$ cat src/rtl/sram_test_pkg.sv
// Shared types, failure codes and the march data pattern for the SRAM march tester.
package sram_test_pkg;

    typedef enum logic [2:0] {
        ST_IDLE,
        ST_WAIT_INIT,
        ST_ISSUE,
        ST_WAIT_XFER,
        ST_CHECK,
        ST_NEXT,
        ST_DONE,
        ST_FAIL
    } march_state_t;

    localparam logic [1:0] FAIL_NONE     = 2'b00;
    localparam logic [1:0] FAIL_MISMATCH = 2'b01;
    localparam logic [1:0] FAIL_TIMEOUT  = 2'b10;
    localparam logic [1:0] FAIL_RANGE    = 2'b11;

    // Wide enough for any practical word/address width; callers size-cast the result.
    localparam int PAT_W = 64;

    function automatic logic [PAT_W-1:0] march_pattern(input logic [PAT_W-1:0] addr,
                                                       input logic [PAT_W-1:0] seed,
                                                       input logic             invert);
        logic [PAT_W-1:0] p;
        p = addr ^ seed;
        return invert ? ~p : p;
    endfunction

endpackage

$ cat src/rtl/sram_req_handshake.sv
// Request/busy handshake toward the SPI SRAM encoder, with per-transaction timeout.
module sram_req_handshake #(
    parameter int TIMEOUT_CYCLES = 1024
) (
    input  logic clk,
    input  logic reset,
    input  logic launch,
    input  logic busy,
    output logic request,
    output logic complete,
    output logic timeout
);

    localparam int CNT_W = $clog2(TIMEOUT_CYCLES + 1);

    logic             saw_busy;
    logic [CNT_W-1:0] count;

    // Handshake: launch raises request on the next edge; request then holds until the
    // first cycle where busy is low after having been seen high (complete), or until
    // TIMEOUT_CYCLES request-high cycles elapse (timeout). request drops on the edge
    // after either pulse; both pulses are only ever asserted while request is high.
    assign complete = request && saw_busy && !busy;
    assign timeout  = request && !complete && (count == CNT_W'(TIMEOUT_CYCLES - 1));

    always_ff @(posedge clk) begin
        if (reset) begin
            request  <= 1'b0;
            saw_busy <= 1'b0;
            count    <= '0;
        end else if (launch) begin
            request  <= 1'b1;
            saw_busy <= 1'b0;
            count    <= '0;
        end else if (request) begin
            if (complete || timeout) request <= 1'b0;
            if (busy) saw_busy <= 1'b1;
            count <= count + CNT_W'(1);
        end
    end

endmodule

$ cat src/rtl/sram_march_tester.sv
// Four-phase march test sequencer (write P up, read P up, write ~P down, read ~P down)
// driving the SPI SRAM encoder; stops on the first failure and keeps diagnostics.
module sram_march_tester
    import sram_test_pkg::*;
#(
    parameter int                    WORD_WIDTH     = 16,
    parameter int                    ADDRESS_WIDTH  = 16,
    parameter logic [WORD_WIDTH-1:0] SEED           = WORD_WIDTH'(16'hA5C3),
    parameter int                    TIMEOUT_CYCLES = 1024
) (
    input  logic                     clk,
    input  logic                     reset,
    input  logic                     start,
    input  logic [ADDRESS_WIDTH-1:0] addr_lo,
    input  logic [ADDRESS_WIDTH-1:0] addr_hi,
    output logic                     running,
    output logic                     done,
    output logic                     pass,
    output logic [1:0]               fail_code,
    output logic [1:0]               phase,
    output logic [ADDRESS_WIDTH-1:0] err_address,
    output logic [WORD_WIDTH-1:0]    err_expected,
    output logic [WORD_WIDTH-1:0]    err_actual,
    output logic                     request,
    input  logic                     busy,
    input  logic                     initialized,
    output logic [ADDRESS_WIDTH-1:0] address,
    output logic                     write_enable,
    output logic [WORD_WIDTH-1:0]    data_out,
    input  logic [WORD_WIDTH-1:0]    data_in,
    output march_state_t             state_dbg
);

    march_state_t              state;
    logic [ADDRESS_WIDTH-1:0]  lo_q;
    logic [ADDRESS_WIDTH-1:0]  hi_q;
    logic [WORD_WIDTH-1:0]     rdata;
    logic [WORD_WIDTH-1:0]     expected;
    logic                      complete;
    logic                      timeout;

    assign state_dbg = state;

    // Phases 2 and 3 work on the inverted pattern.
    assign expected = WORD_WIDTH'(march_pattern(PAT_W'(address), PAT_W'(SEED), phase[1]));

    sram_req_handshake #(
        .TIMEOUT_CYCLES(TIMEOUT_CYCLES)
    ) u_handshake (
        .clk     (clk),
        .reset   (reset),
        .launch  (state == ST_ISSUE),
        .busy    (busy),
        .request (request),
        .complete(complete),
        .timeout (timeout)
    );

    always_ff @(posedge clk) begin
        if (reset) begin
            state        <= ST_IDLE;
            running      <= 1'b0;
            done         <= 1'b0;
            pass         <= 1'b0;
            fail_code    <= FAIL_NONE;
            phase        <= 2'd0;
            address      <= '0;
            write_enable <= 1'b0;
            data_out     <= '0;
            err_address  <= '0;
            err_expected <= '0;
            err_actual   <= '0;
            lo_q         <= '0;
            hi_q         <= '0;
            rdata        <= '0;
        end else begin
            case (state)
                ST_IDLE, ST_DONE, ST_FAIL: begin
                    if (start) begin
                        lo_q         <= addr_lo;
                        hi_q         <= addr_hi;
                        fail_code    <= FAIL_NONE;
                        err_address  <= '0;
                        err_expected <= '0;
                        err_actual   <= '0;
                        pass         <= 1'b0;
                        if (addr_lo > addr_hi) begin
                            fail_code <= FAIL_RANGE;
                            done      <= 1'b1;
                            running   <= 1'b0;
                            state     <= ST_FAIL;
                        end else begin
                            done    <= 1'b0;
                            running <= 1'b1;
                            phase   <= 2'd0;
                            address <= addr_lo;
                            state   <= ST_WAIT_INIT;
                        end
                    end
                end
                ST_WAIT_INIT: begin
                    if (initialized && !busy) state <= ST_ISSUE;
                end
                ST_ISSUE: begin
                    write_enable <= !phase[0];
                    data_out     <= expected;
                    state        <= ST_WAIT_XFER;
                end
                ST_WAIT_XFER: begin
                    if (complete) begin
                        if (phase[0]) begin
                            rdata <= data_in;
                            state <= ST_CHECK;
                        end else begin
                            state <= ST_NEXT;
                        end
                    end else if (timeout) begin
                        fail_code   <= FAIL_TIMEOUT;
                        err_address <= address;
                        done        <= 1'b1;
                        running     <= 1'b0;
                        state       <= ST_FAIL;
                    end
                end
                ST_CHECK: begin
                    if (rdata != expected) begin
                        fail_code    <= FAIL_MISMATCH;
                        err_address  <= address;
                        err_expected <= expected;
                        err_actual   <= rdata;
                        done         <= 1'b1;
                        running      <= 1'b0;
                        state        <= ST_FAIL;
                    end else begin
                        state <= ST_NEXT;
                    end
                end
                ST_NEXT: begin
                    // End-of-range test happens before stepping, so the address never wraps.
                    state <= ST_ISSUE;
                    if (!phase[1]) begin
                        if (address == hi_q) begin
                            phase   <= phase + 2'd1;
                            address <= phase[0] ? hi_q : lo_q;
                        end else begin
                            address <= address + ADDRESS_WIDTH'(1);
                        end
                    end else begin
                        if (address == lo_q) begin
                            if (phase[0]) begin
                                pass    <= 1'b1;
                                done    <= 1'b1;
                                running <= 1'b0;
                                state   <= ST_DONE;
                            end else begin
                                phase   <= 2'd3;
                                address <= hi_q;
                            end
                        end else begin
                            address <= address - ADDRESS_WIDTH'(1);
                        end
                    end
                end
                default: state <= ST_IDLE;
            endcase
        end
    end

endmodule

$ cat config.mk
export PLATFORM = asap7
export DESIGN_NAME = sram_march_tester
export DESIGN_NICKNAME = d
export VERILOG_FILES = /design/src/rtl/sram_test_pkg.sv /design/src/rtl/sram_req_handshake.sv /design/src/rtl/sram_march_tester.sv
export SDC_FILE = /design/constraint.sdc
export NUM_CORES = 1
export LEC_CHECK = 0
export ABC_AREA = 1
export BUFFER_PORTS_ARGS = -buffer_cell BUFx2_ASAP7_75t_R
export CAP_MARGIN = 40
export CORE_MARGIN = 1
export CORE_UTILIZATION = 50
export CORNER = TC
export DETAILED_ROUTE_END_ITERATION = 12
export GPL_TIMING_DRIVEN = 0
export HOLD_SLACK_MARGIN = 6.0
export PLACE_DENSITY = 0.69
export REMOVE_ABC_BUFFERS = 1
export SYNTH_ARGS = -nofsm -noshare
export SYNTH_HDL_FRONTEND = slang
export SYNTH_SLANG_ARGS = --single-unit
export TNS_END_PERCENT = 30
$ cat constraint.sdc
# times in ps, capacitances in fF
create_clock -name clk -period 460 [get_ports clk]
set_input_delay 23 -clock clk [delete_from_list [all_inputs] [get_ports clk]]
set_output_delay 23 -clock clk [all_outputs]
set_load 0.5 [all_outputs]
-- Word-level counts from Yosys, hierarchy flattened
Cells that the tools add are included.
Widths: inputs -> output; s select.
- bits in registers: 152
- input port bits: 53
- output and inout bits: 92
- word-level logic and storage cells: 141
- $add $sub $neg: 4
- magnitude comparators: 1
- eq/ne operators: 24
- mux-type cells: 64
- bitwise logic cells: 2
- reduce and logical (&&, ||, !) cells: 27
- operators with widths (operator ; count):
    $mux 16 ; 14
    $pmux 16 s2 ; 3
    $pmux 16 s3 ; 1
    $eq 16x16->1 ; 2
    $mux 3 ; 8
    $mux 1 ; 22
    $mux 2 ; 10
    $pmux 3 s6 ; 1
    $add 16x1->16 const B ; 1
    $gt 16x16->1 ; 1
    $ne 16x16->1 ; 1
    $ne 2x2->1 const B ; 8
    $not 16->16 ; 1
    $sub 16x1->16 const B ; 1
    $reduce_and 5->1 ; 3
    $eq 3x3->1 const B ; 4
    $reduce_and 3->1 ; 4
    $add 11x1->11 const B ; 1
    $eq 11x10->1 const B ; 1
    $not 8->8 ; 1
    $pmux 1 s4 ; 2
    $reduce_and 8->1 ; 1
    $eq 3x2->1 const B ; 2
    $ne 3x3->1 const B ; 2
    other kinds (19) ; 27

-- Logic depth before layout (Yosys ltp)
Gate-level depths: netlist (run 1).
- word-level depth: 9
- gate-level depth with buffers: 14
- depth with buffers taken out: 13

-- Modules after synthesis
Synthesis (run 1) repeated with hierarchy kept, for this count alone.
- cells, all modules: 1262
- area, all modules: 151.063 sq um
- modules (own cells, without submodules) (module ; times used ; cells each ; area each (sq um) ; sequential area each (sq um)):
    sram_march_tester ; 1 ; 1191 ; 141.732 ; 40.532
    sram_req_handshake ; 1 ; 71 ; 9.331 ; 3.791

-- Least setup slack after synthesis (run 1)
No wires, ideal clock.
- path kind: register to register
- from: register phase[1]
- to: register err_address[2]
- setup time: 20.1 ps
- arrival: 334.5 ps
- data required time: 439.9 ps
- path slack: 105.5 ps
- stages on the path, launching flop included: 12
- path buffers: 2
- period minus slack after synthesis: 354.5 ps
- cell sequence: DFFHQNx1 -> BUFx6f -> XOR2x2 -> XNOR2x2 -> OR4x1 -> NOR2x1 -> NAND2x1 -> OAI21x1 -> NOR2x2 -> BUFx3 -> OA21x2 -> NOR2x2
- cells in the longest elaborated chain, start to end: 4
- RTL lines (element ; RTL line ; source):
    start, declared ; sram_march_tester.sv:20 ; output logic [1:0] phase,
    start signal, assigned ; sram_march_tester.sv:143 ; phase <= phase + 2'd1;
    $mux 16 ; sram_test_pkg.sv:28 ; return invert ? ~p : p;
    $ne 16x16->1 ; sram_march_tester.sv:126 ; if (rdata != expected) begin
    $ne 2x2->1 (no source line) ; n/a ;
    $reduce_and 5->1 (no source line) ; n/a ;
    end signal, assigned ; sram_march_tester.sv:119 ; err_address <= address;
    end signal, assigned ; sram_march_tester.sv:128 ; err_address <= address;
    end, declared ; sram_march_tester.sv:21 ; output logic [ADDRESS_WIDTH-1:0] err_address,
Every way passes these cells.
A chain may end at the register's enable or synchronous reset.

-- Final worst setup path (run 1)
- from: register phase[1]
- to: register address[12]
- cells in the longest elaborated chain, start to end: 2
- elaborated cells between the ends (all ways): 4
- those cells by class: eq/ne (1); mux (2); reduce/logical (1)
- RTL lines (element ; RTL line ; source):
    $ne 4x4->1 (no source line) / $mux 16 (equally long branches) ; n/a ;
    $reduce_and 4->1 (no source line) / $pmux 16 s2 (equally long branches) ; n/a ;
    end signal, assigned ; sram_march_tester.sv:96 ; address <= addr_lo;
    end signal, assigned ; sram_march_tester.sv:144 ; address <= phase[0] ? hi_q : lo_q;
    end signal, assigned ; sram_march_tester.sv:146 ; address <= address + ADDRESS_WIDTH'(1);
    end, declared ; sram_march_tester.sv:27 ; output logic [ADDRESS_WIDTH-1:0] address,
Parallel ways exist; a longest one is shown, timed or not.

==> impl_metrics.ini, run 1 <==
[synthesis]
ys_seq_elements = 152
ys.flop_type = DFFHQNx1
synthTopCellsByArea = DFFHQNx1 (31%), NOR2x1 (8.6%), OA21x2 (7.6%)
seq_area_frac_synth = 0.306
yosysTopAreaCellShare = 0.306
yosysWarnings = 1
synthTopCellsByCount = INVx1 (156), DFFHQNx1 (152), NOR2x1 (143)
syn-cell-area_sq_um = 145
synth_cells = 1181
ys_async_sr_fraction = 0
synth_cell_type_count = 37
syn_avg_cell_area_sq_um = 0.123
synth_top_area_cell = DFFHQNx1
post-synth-top-count-cell = INVx1

[worst_hold_path]
min_path_type = in2reg
min_to = lo_q[8]$_SDFFE_PP0P_
worstHoldStart = addr_lo[8]
holdPathStages = 6

[clock_tree]
clock_latency_ps = 87
clkSinkCount = 152
path_clk_slew_ps = 18
cts_htree_levels = 4
cts_root_buf = BUFx4
cts_buffers = 17
clockBufferDepth = 2
cts_tree = done

[layout]
drive_above_1_share = 0.423
finalNonFillerCells = 1552
diodes = 0
design_area_sq_um = 171
nets = 1469
areaGrowthSynthToFinish_pct = 18.0
fill_cells = 1580

[placed_design]
place.detailed.hpwl_microns = 2290
place_inst = 1384
placed_cell_area_sq_um = 155
gp_congestion = 0.565
numPortBuffers = 144

[setup_path]
cp_num_buf_inv = 4
crit_type = reg2reg
reg2reg_slack_ps = 14
crit_chain = BUFx10 > BUFx10 > INVx1 > NAND2x2 > INVx4 > AND3x4 > NOR2x1 > NAND2x1 > AOI21x1
arrival_ps = 524
crit_path_frequent_cell = BUFx10
r2r_start = phase[1]$_SDFFE_PP0P_
crit_path_max_fanout = 13
r2r_cells = 9
timing.rr.end = address[12]$_SDFFE_PP0P_
worstPathRequired_ps = 537
cp-end-kind = flop
cp_slowest_stage_delay_ps = 78
critPathLaunchType = flop
worst_path_max_delay_cell = DFFHQNx2
crit_family = simple AND/OR/NAND/NOR gates

[job]
drv_cap = 0

[global_routing]
grt.total_usage = 0.109
grt_start_max_net_pins = 49
grt_pass1_vias = 9928
grt_remaining_overflow = 0
grt_pass1_wl_microns = 5020

[routing]
wl_m4_microns = 281
drt-vias-per-instance = 6.78
drt_wl_total_microns = 3190
routed-via-count = 10529
route.m3.wl_microns = 1550
wire_per_inst_microns = 2.06
drtAntennaViolNets = 0
drt-m2-wl_microns = 1280
drc = 0
drtIter0Drc = 208
dr.pass1.iters = 4

[die]
initial_utilization = 0.510
core_area_sq_um = 284
dieArea_sq_um = 362
ioPinCount = 145
fp.dieW_microns = 19.0
die-height_microns = 19.0
fp-row-count = 62

[power]
leakage_nw = 156
p_clk_frac = 0.168
combPwrFrac = 0.535
ir_drop_mv = 4.54
sw_frac_of_total = 0.401
internal_power_mw = 1.38
power_density_nw_per_um2 = 13500
p_sw_mw = 0.923
pwr-share-seq = 0.297
p_total_mw = 2.30

[timing]
fin_skew_ps = 5.98
maxSlewHeadroom = 0.386
fmax_ghz = 2.24
finalWorstPathRequiredPeriod_ps = 446
drv_slew = 0
final-setup-viol-count = 0
tns_ps = 0
fin_crit_sh = 0.970
finalHoldViolations = 0
tightest_slew_ps = 196
grt_setup_unrepaired = no

[outcome]
outcome = completed
worst max path at each step:
stage | start | end | slack (ps) | depth (start not counted)
after detailed placement | state_dbg[1]$_SDFFE_PP0P_ | address[4]$_SDFFE_PP0P_ | -106 | 11
after global routing | phase[1]$_SDFFE_PP0P_ | address[12]$_SDFFE_PP0P_ | 5 | 9
after global placement | reset | rdata[2]$_SDFFE_PP0P_ | -269 | 3
final | phase[1]$_SDFFE_PP0P_ | address[12]$_SDFFE_PP0P_ | 14 | 9
after floorplan | phase[1]$_SDFFE_PP0P_ | address[0]$_SDFFE_PP0P_ | -77 | 8
after CTS | phase[1]$_SDFFE_PP0P_ | err_address[4]$_SDFFE_PP0P_ | 2 | 10
per-stage QoR:
step                      hold WS, ps   util  setup slack, ps
after floorplan                  17.7      -            -76.7
final                            9.35  0.602             13.6
after global placement           52.9  0.536             -269
after detailed placement         53.3  0.546             -106
after global routing             6.56  0.602             5.20
after CTS                        6.27  0.602             1.53
worst reg2reg max path: stages, from the launching register on:
cell,delay (ps)
DFFHQNx2,78
BUFx10,39
BUFx10,30
INVx1,62
NAND2x2,31
INVx4,22
AND3x4,37
NOR2x1,76
NAND2x1,47
AOI21x1,17
what timing repair did:
action | 4_1_cts | 5_1_grt
pin swaps | 2 | 0
hold buffers | 133 | 0
setup endpoints to repair | 29 | 21
setup buffers | 1 | 0
gates resized for setup | 4 | 3
endpoints found under the hold margin | 70 | 0
gates cloned | 2 | 1
per-layer routing:
layer | vias to the layer above | global-route usage | share of wire
M6 | 0 | 0 | 0
M5 | 0 | 0.0232 | 0.024
M3 | 545 | 0.222 | 0.49
M2 | 5647 | 0.252 | 0.40
M4 | 89 | 0.0294 | 0.088
M1 | 4248 | - | -
M7 | - | 0 | 0
flip-flops by register name, indices dropped and copies added (netlist names):
name                  count
address                  16
data_out                 16
done                      1
err_actual               16
err_address              16
err_expected             16
fail_code                 2
hi_q                     16
lo_q                     16
pass                      1
phase                     2
rdata                    16
running                   1
state_dbg                 3
u_handshake.count        11
u_handshake.request       1
u_handshake.saw_busy      1
write_enable              1
layout make-up:
type	count	area, sq um	share of cell area
Inverter	163	7.35	0.0430
Clock inverter	7	0.612	0.00358
Multi-Input combinational cell	792	86.8	0.508
Sequential cell	152	44.3	0.259
Clock buffer	24	4.90	0.0287
Tap cell	124	3.62	0.0212
Timing Repair Buffer	290	23.3	0.136
power by group through the flow:
stage	sequential, mW	combinational (mW)	clock (mW)
floorplan	0.676	0.998	0
global placement	0.695	1.19	0
detailed placement	0.696	1.19	0
CTS	0.682	1.23	0.389
global route	0.689	1.29	0.401
finish	0.682	1.23	0.387
layout by cell type, fill, tap and decap left out, drive strengths merged:
cell type  instances
XOR2              64
DFFHQN           152
OR4                6
OA211             26
INV              170
NAND2             98
NOR3               9
AOI22              2
OR3                6
NAND3             11
OAI21             55
AOI21             81
AND4               4
AOI211            10
OA21             109
NOR2             159
XNOR2             25
AND2              21
MAJ                3
AND3              22
BUF              314
AO22               1
AO21              78
OR2                2
logic make-up (layout without fill, tap and decap cells):
| kind of cell | Yosys count | after routing | share of synthesized area |
|---|---|---|---|
| compound gates | 361 | 362 | 0.269 |
| xor+xnor | 89 | 89 | 0.0992 |
| fa+ha+maj | 3 | 3 | 0.00272 |
| buf+inv | 240 | 484 | 0.0977 |
| flops | 152 | 152 | 0.306 |
| simple gates | 336 | 338 | 0.226 |
Note: power is estimated with default switching activity, not from simulation.
==> run 2, diff against run 1 <==
SYNTH_HIERARCHICAL = 1   (was default)
SYNTH_MINIMUM_KEEP_SIZE = 0   (was default)
==> run 2 against run 1 <==
Net effect:
- die area increased by 3.8%
- critical path type unchanged
- clock power grew 4%
- highest routed layer unchanged
- utilization fell by 1.1 points
- non-clock buffer count shrank 12
- fmax down 0.63%
- largest power group unchanged
- clock skew increased by 0.44 ps
- hold slack gained 0.062 ps
==> impl_metrics.ini, run 2 <==
[global_routing]
grt_pass1_vias = 10441
grt_pass1_wl_microns = 5420
grt_start_max_net_pins = 55
grt.total_usage = 0.112
grt_remaining_overflow = 0

[setup_path]
crit_path_max_fanout = 18
r2r_cells = 11
critPathLaunchType = flop
crit_type = reg2reg
cp-end-kind = flop
arrival_ps = 522
worstPathRequired_ps = 532

[layout]
diodes = 0
design_area_sq_um = 177
final_common_cell = BUFx2
areaGrowthSynthToFinish_pct = 17.2
final_cell_mix = BUFx2 (263), INVx1 (165), DFFHQNx1 (149)
nets = 1538
drive_above_1_share = 0.387

[die]
fp-row-count = 64
core_area_sq_um = 300
dieArea_sq_um = 376
ioPinCount = 145
initial_utilization = 0.504
fp.dieW_microns = 19.4
die-height_microns = 19.4

[synthesis]
synth_top_area_cell = DFFHQNx1
syn-cell-area_sq_um = 151
synthTopCellsByArea = DFFHQNx1 (29%), AOI21x1 (7.9%), NOR2x1 (7.5%)
synth_cell_type_count = 40
ys_async_sr_fraction = 0
synthTopCellsByCount = INVx1 (169), DFFHQNx1 (152), NOR2x1 (130)
yosysTopAreaCellShare = 0.293
post-synth-top-count-cell = INVx1
ys_seq_elements = 152
seq_area_frac_synth = 0.293
syn_avg_cell_area_sq_um = 0.120
ys.flop_type = DFFHQNx1
synth_cells = 1262
yosysWarnings = 33

[routing]
drtIter0Drc = 187
drt_wl_total_microns = 3480
wire_per_inst_microns = 2.14
wl_m4_microns = 284
route.m3.wl_microns = 1740
drtAntennaViolNets = 0
dr.pass1.iters = 4
drt-m2-wl_microns = 1380
drt-vias-per-instance = 6.90
drc = 0
routed-via-count = 11213

[power]
ir_drop_mv = 3.83
power_density_nw_per_um2 = 13300
leakage_nw = 160
p_total_mw = 2.35

[job]
drv_cap = 0

[placed_design]
placed_cell_area_sq_um = 161
numPortBuffers = 144
gp_congestion = 0.551
place.detailed.hpwl_microns = 2450

[timing]
fin_crit_sh = 0.977
fmax_ghz = 2.23
drv_slew = 0
finalHoldViolations = 0
finalWorstPathRequiredPeriod_ps = 449
maxSlewHeadroom = 0.229
tns_ps = 0
grt_setup_unrepaired = no
tightest_slew_ps = 247
final-setup-viol-count = 0
fin_skew_ps = 6.42

[worst_hold_path]
holdPathStages = 6
min_path_type = in2reg

[clock_tree]
path_clk_slew_ps = 18
cts_root_buf = BUFx4
clock_latency_ps = 87
cts_tree = done
clkSinkCount = 152
clockBufferDepth = 2
cts_htree_levels = 4
cts_buffers = 17

[outcome]
outcome = completed
[run 2: changes by cell type in the layout (fill, tap and decap cells not counted), moves of 15 or more]
cell	change
OR3x1	+19
AOI21x1	+21
BUFx2	-15
NOR2x1	-15
AND2x2	+26
OA21x2	-38
NAND2x1	+32
[run 2: logic make-up after synthesis]
kind of cell | synth area share
buf+inv | 0.0978
fa+ha+maj | 0.00261
compound gates | 0.252
simple gates | 0.261
xor+xnor | 0.0929
flops | 0.293
[run 2: final cells by class]
class / instances / area [sq um]
fill: 1663 / 123
multi-input combinational: 859 / 92.5
sequential: 152 / 44.4
timing repair buffer: 278 / 22.2
inverter: 177 / 8.08
clock buffer: 22 / 4.83
tap: 128 / 3.73
clock inverter: 10 / 1.33
[run 2: where the power goes]
part           internal, mW  switching (mW)  total (mW)
Combinational         0.569           0.686        1.26
Sequential            0.564           0.126       0.690
Clock                 0.232           0.169       0.401
[run 2: worst paths after layout]
kind	start	endpoint	slack, ps
setup / recovery	phase[1]$_SDFFE_PP0P_	err_expected[2]$_SDFFE_PP0P_	11
hold / removal	addr_lo[11]	address[11]$_SDFFE_PP0P_	9
setup reg to reg	phase[1]$_SDFFE_PP0P_	err_expected[2]$_SDFFE_PP0P_	11
hold reg to reg	data_out[8]$_SDFFE_PP0P_	data_out[8]$_SDFFE_PP0P_	53
[run 2: repair_timing]
item                                    in CTS  in global routing
setup buffers                                8                  0
pin swaps                                    3                  0
gates cloned                                 2                  0
hold buffers                               116                  1
endpoints found under the setup margin      89                 38
hold endpoints to repair                    68                  1
gates resized for setup                     10                  6
[run 2: metrics by stage]
stage	cells	hold WS [ps]	utilization	worst slack, ps
2_1_floorplan	1186	17.7	-	-176
3_3_place_gp	1458	53.2	0.529	-324
3_5_place_dp	1467	53.5	0.537	-224
4_1_cts	1625	6.74	0.590	1.14
5_1_grt	1626	7.07	0.591	1.09
6_report	1626	9.41	0.591	10.7
[run 2: layer usage]
metal  track usage  part of all wire
M7               0                 0
M4          0.0273             0.082
M5          0.0201             0.020
M2           0.261              0.40
M6               0                 0
M3           0.235              0.50
[run 2: worst max-delay path, cell delays in order, from the launching register on]
cell      delay [ps]
DFFHQNx3         108
XOR2x2            56
XOR2x2            29
NOR2x1            14
AND3x1            27
NAND2x1           11
NOR2x1            19
AOI21x1           34
BUFx10            47
INVx3             30
AO21x1            24
AND2x2            20
==> run 3, diff against run 2 <==
CORE_MARGIN = 2   (was 1)
==> run 3 against run 2 <==
Net effect:
- final cell count decreased by 0.43%
- routed wire length up 7.0%
- largest cell class unchanged
- die area up 22%
==> impl_metrics.ini, run 3 (synthesized netlist as in run 2, its figures left out) <==
[power]
p_clk_frac = 0.173
p_total_mw = 2.36
power_density_nw_per_um2 = 13200
leakage_nw = 160
ir_drop_mv = 3.90
pwr-share-seq = 0.293
p_sw_mw = 1.02
sw_frac_of_total = 0.433
combPwrFrac = 0.535
internal_power_mw = 1.33

[global_routing]
grt_start_max_net_pins = 54
grt_pass1_vias = 10405
grt_pass1_wl_microns = 5650
grt_remaining_overflow = 0
grt.total_usage = 0.0968

[placed_design]
pre_cts_ws_ps = -228
place.detailed.hpwl_microns = 2650
numPortBuffers = 144
place_inst = 1465
gp_congestion = 0.569

[die]
fp.dieW_microns = 21.4
fp-row-count = 63
core_area_sq_um = 294
dieArea_sq_um = 457
ioPinCount = 145
die-height_microns = 21.4
initial_utilization = 0.514

[setup_path]
cp-end-kind = flop
worstPathRequired_ps = 532
crit_chain = XOR2x2 > XOR2x2 > NOR2x1 > AND3x1 > NAND2x1 > NOR2x1 > AOI21x1 > BUFx6f > INVx3 > NAND2x1 > AND3x2
crit_path_max_fanout = 18
arrival_ps = 521
cp_slowest_stage_delay_ps = 110
critPathLaunchType = flop
worst_path_max_delay_cell = DFFHQNx3
crit_type = reg2reg

[routing]
drt-m2-wl_microns = 1430
drt_wl_total_microns = 3720
drt-vias-per-instance = 6.96
drc = 0
drtAntennaViolNets = 0
routed-via-count = 11271
wl_m4_microns = 335
drtIter0Drc = 231
dr.pass1.iters = 4
wire_per_inst_microns = 2.30
route.m3.wl_microns = 1870

[clock_tree]
path_clk_slew_ps = 21
clkSinkCount = 152
clockBufferDepth = 2
cts_root_buf = BUFx4
clock_latency_ps = 88
cts_htree_levels = 4
cts_buffers = 17
cts_tree = done

[timing]
final-setup-viol-count = 0
drv_slew = 0
finalHoldViolations = 0
grt_setup_unrepaired = yes
maxSlewHeadroom = 0.174
setup_slack_ps = 11.5
fin_skew_ps = 7.04
finalWorstPathRequiredPeriod_ps = 448
fmax_ghz = 2.23
fin_crit_sh = 0.975
tightest_slew_ps = 264

[layout]
drive_above_1_share = 0.386
multi_input_area_sq_um = 92.4
final-seq-area_sq_um = 44.4
finalNonFillerCells = 1619
final_core_util = 0.605
fill_cells = 1628
final_cell_mix = BUFx2 (255), INVx1 (165), DFFHQNx1 (146)
nets = 1533
diodes = 0
areaGrowthSynthToFinish_pct = 17.8
final_common_cell = BUFx2

[job]
drv_cap = 0

[worst_hold_path]
min_path_type = in2reg

[outcome]
outcome = completed
run 3: power groups by stage:
stage	Sequential [mW]	Combinational, mW	Clock [mW]
2_1_floorplan	0.684	0.975	0
3_3_place_gp	0.709	1.17	0
3_5_place_dp	0.710	1.19	0
4_1_cts	0.688	1.26	0.406
5_1_grt	0.696	1.32	0.419
6_report	0.689	1.26	0.406
run 3: final timing paths:
kind / startpoint / endpoint / slack (ps) / depth (start not counted)
worst max-delay path: phase[1]$_SDFFE_PP0P_ / err_expected[13]$_SDFFE_PP0P_ / 12 / 11
worst max register to register: phase[1]$_SDFFE_PP0P_ / err_expected[13]$_SDFFE_PP0P_ / 12 / 11
worst min-delay path: addr_lo[8] / address[8]$_SDFFE_PP0P_ / 9 / 6
worst min register to register: data_out[10]$_SDFFE_PP0P_ / data_out[10]$_SDFFE_PP0P_ / 53 / 1
run 3: routing by layer:
metal / vias up / part of all wire / GRT usage
M4: 91 / 0.090 / 0.0306
M5: 0 / 0.023 / 0.0179
M2: 6156 / 0.39 / 0.211
M7: - / 0 / 0
M6: 0 / 0 / 0
M1: 4452 / - / -
M3: 572 / 0.50 / 0.206
run 3: final cells by class:
class | count | share of cell area
inverter | 177 | 0.0454
timing repair buffer | 273 | 0.123
clock buffer | 18 | 0.0214
multi-input combinational | 859 | 0.519
sequential | 152 | 0.250
tap | 126 | 0.0206
clock inverter | 14 | 0.0206
run 3: critical path, delay by kind of cell, from the launching register on:
family	cells	cell delay, ps
xor+xnor	2	87
buf+inv	2	68
flops	1	110
simple gates	6	108
compound gates	1	48
run 3: repair_timing:
item,in CTS,in global routing
gates resized for setup,9,9
pin swaps,2,0
hold buffers,110,1
endpoints found under the setup margin,93,37
gates cloned,2,0
hold endpoints to repair,71,1
setup buffers,9,0
run 3: through the flow:
step / setup TNS [ps] / hold slack [ps] / area [sq um]
6_report: 0 / 8.64 / 178
5_1_grt: -1.13 / 7.35 / 178
4_1_cts: 0 / 7.86 / 178
2_1_floorplan: -8302 / 17.7 / 144
3_5_place_dp: -6331 / 53.0 / 161
3_3_place_gp: -25603 / 52.8 / 158
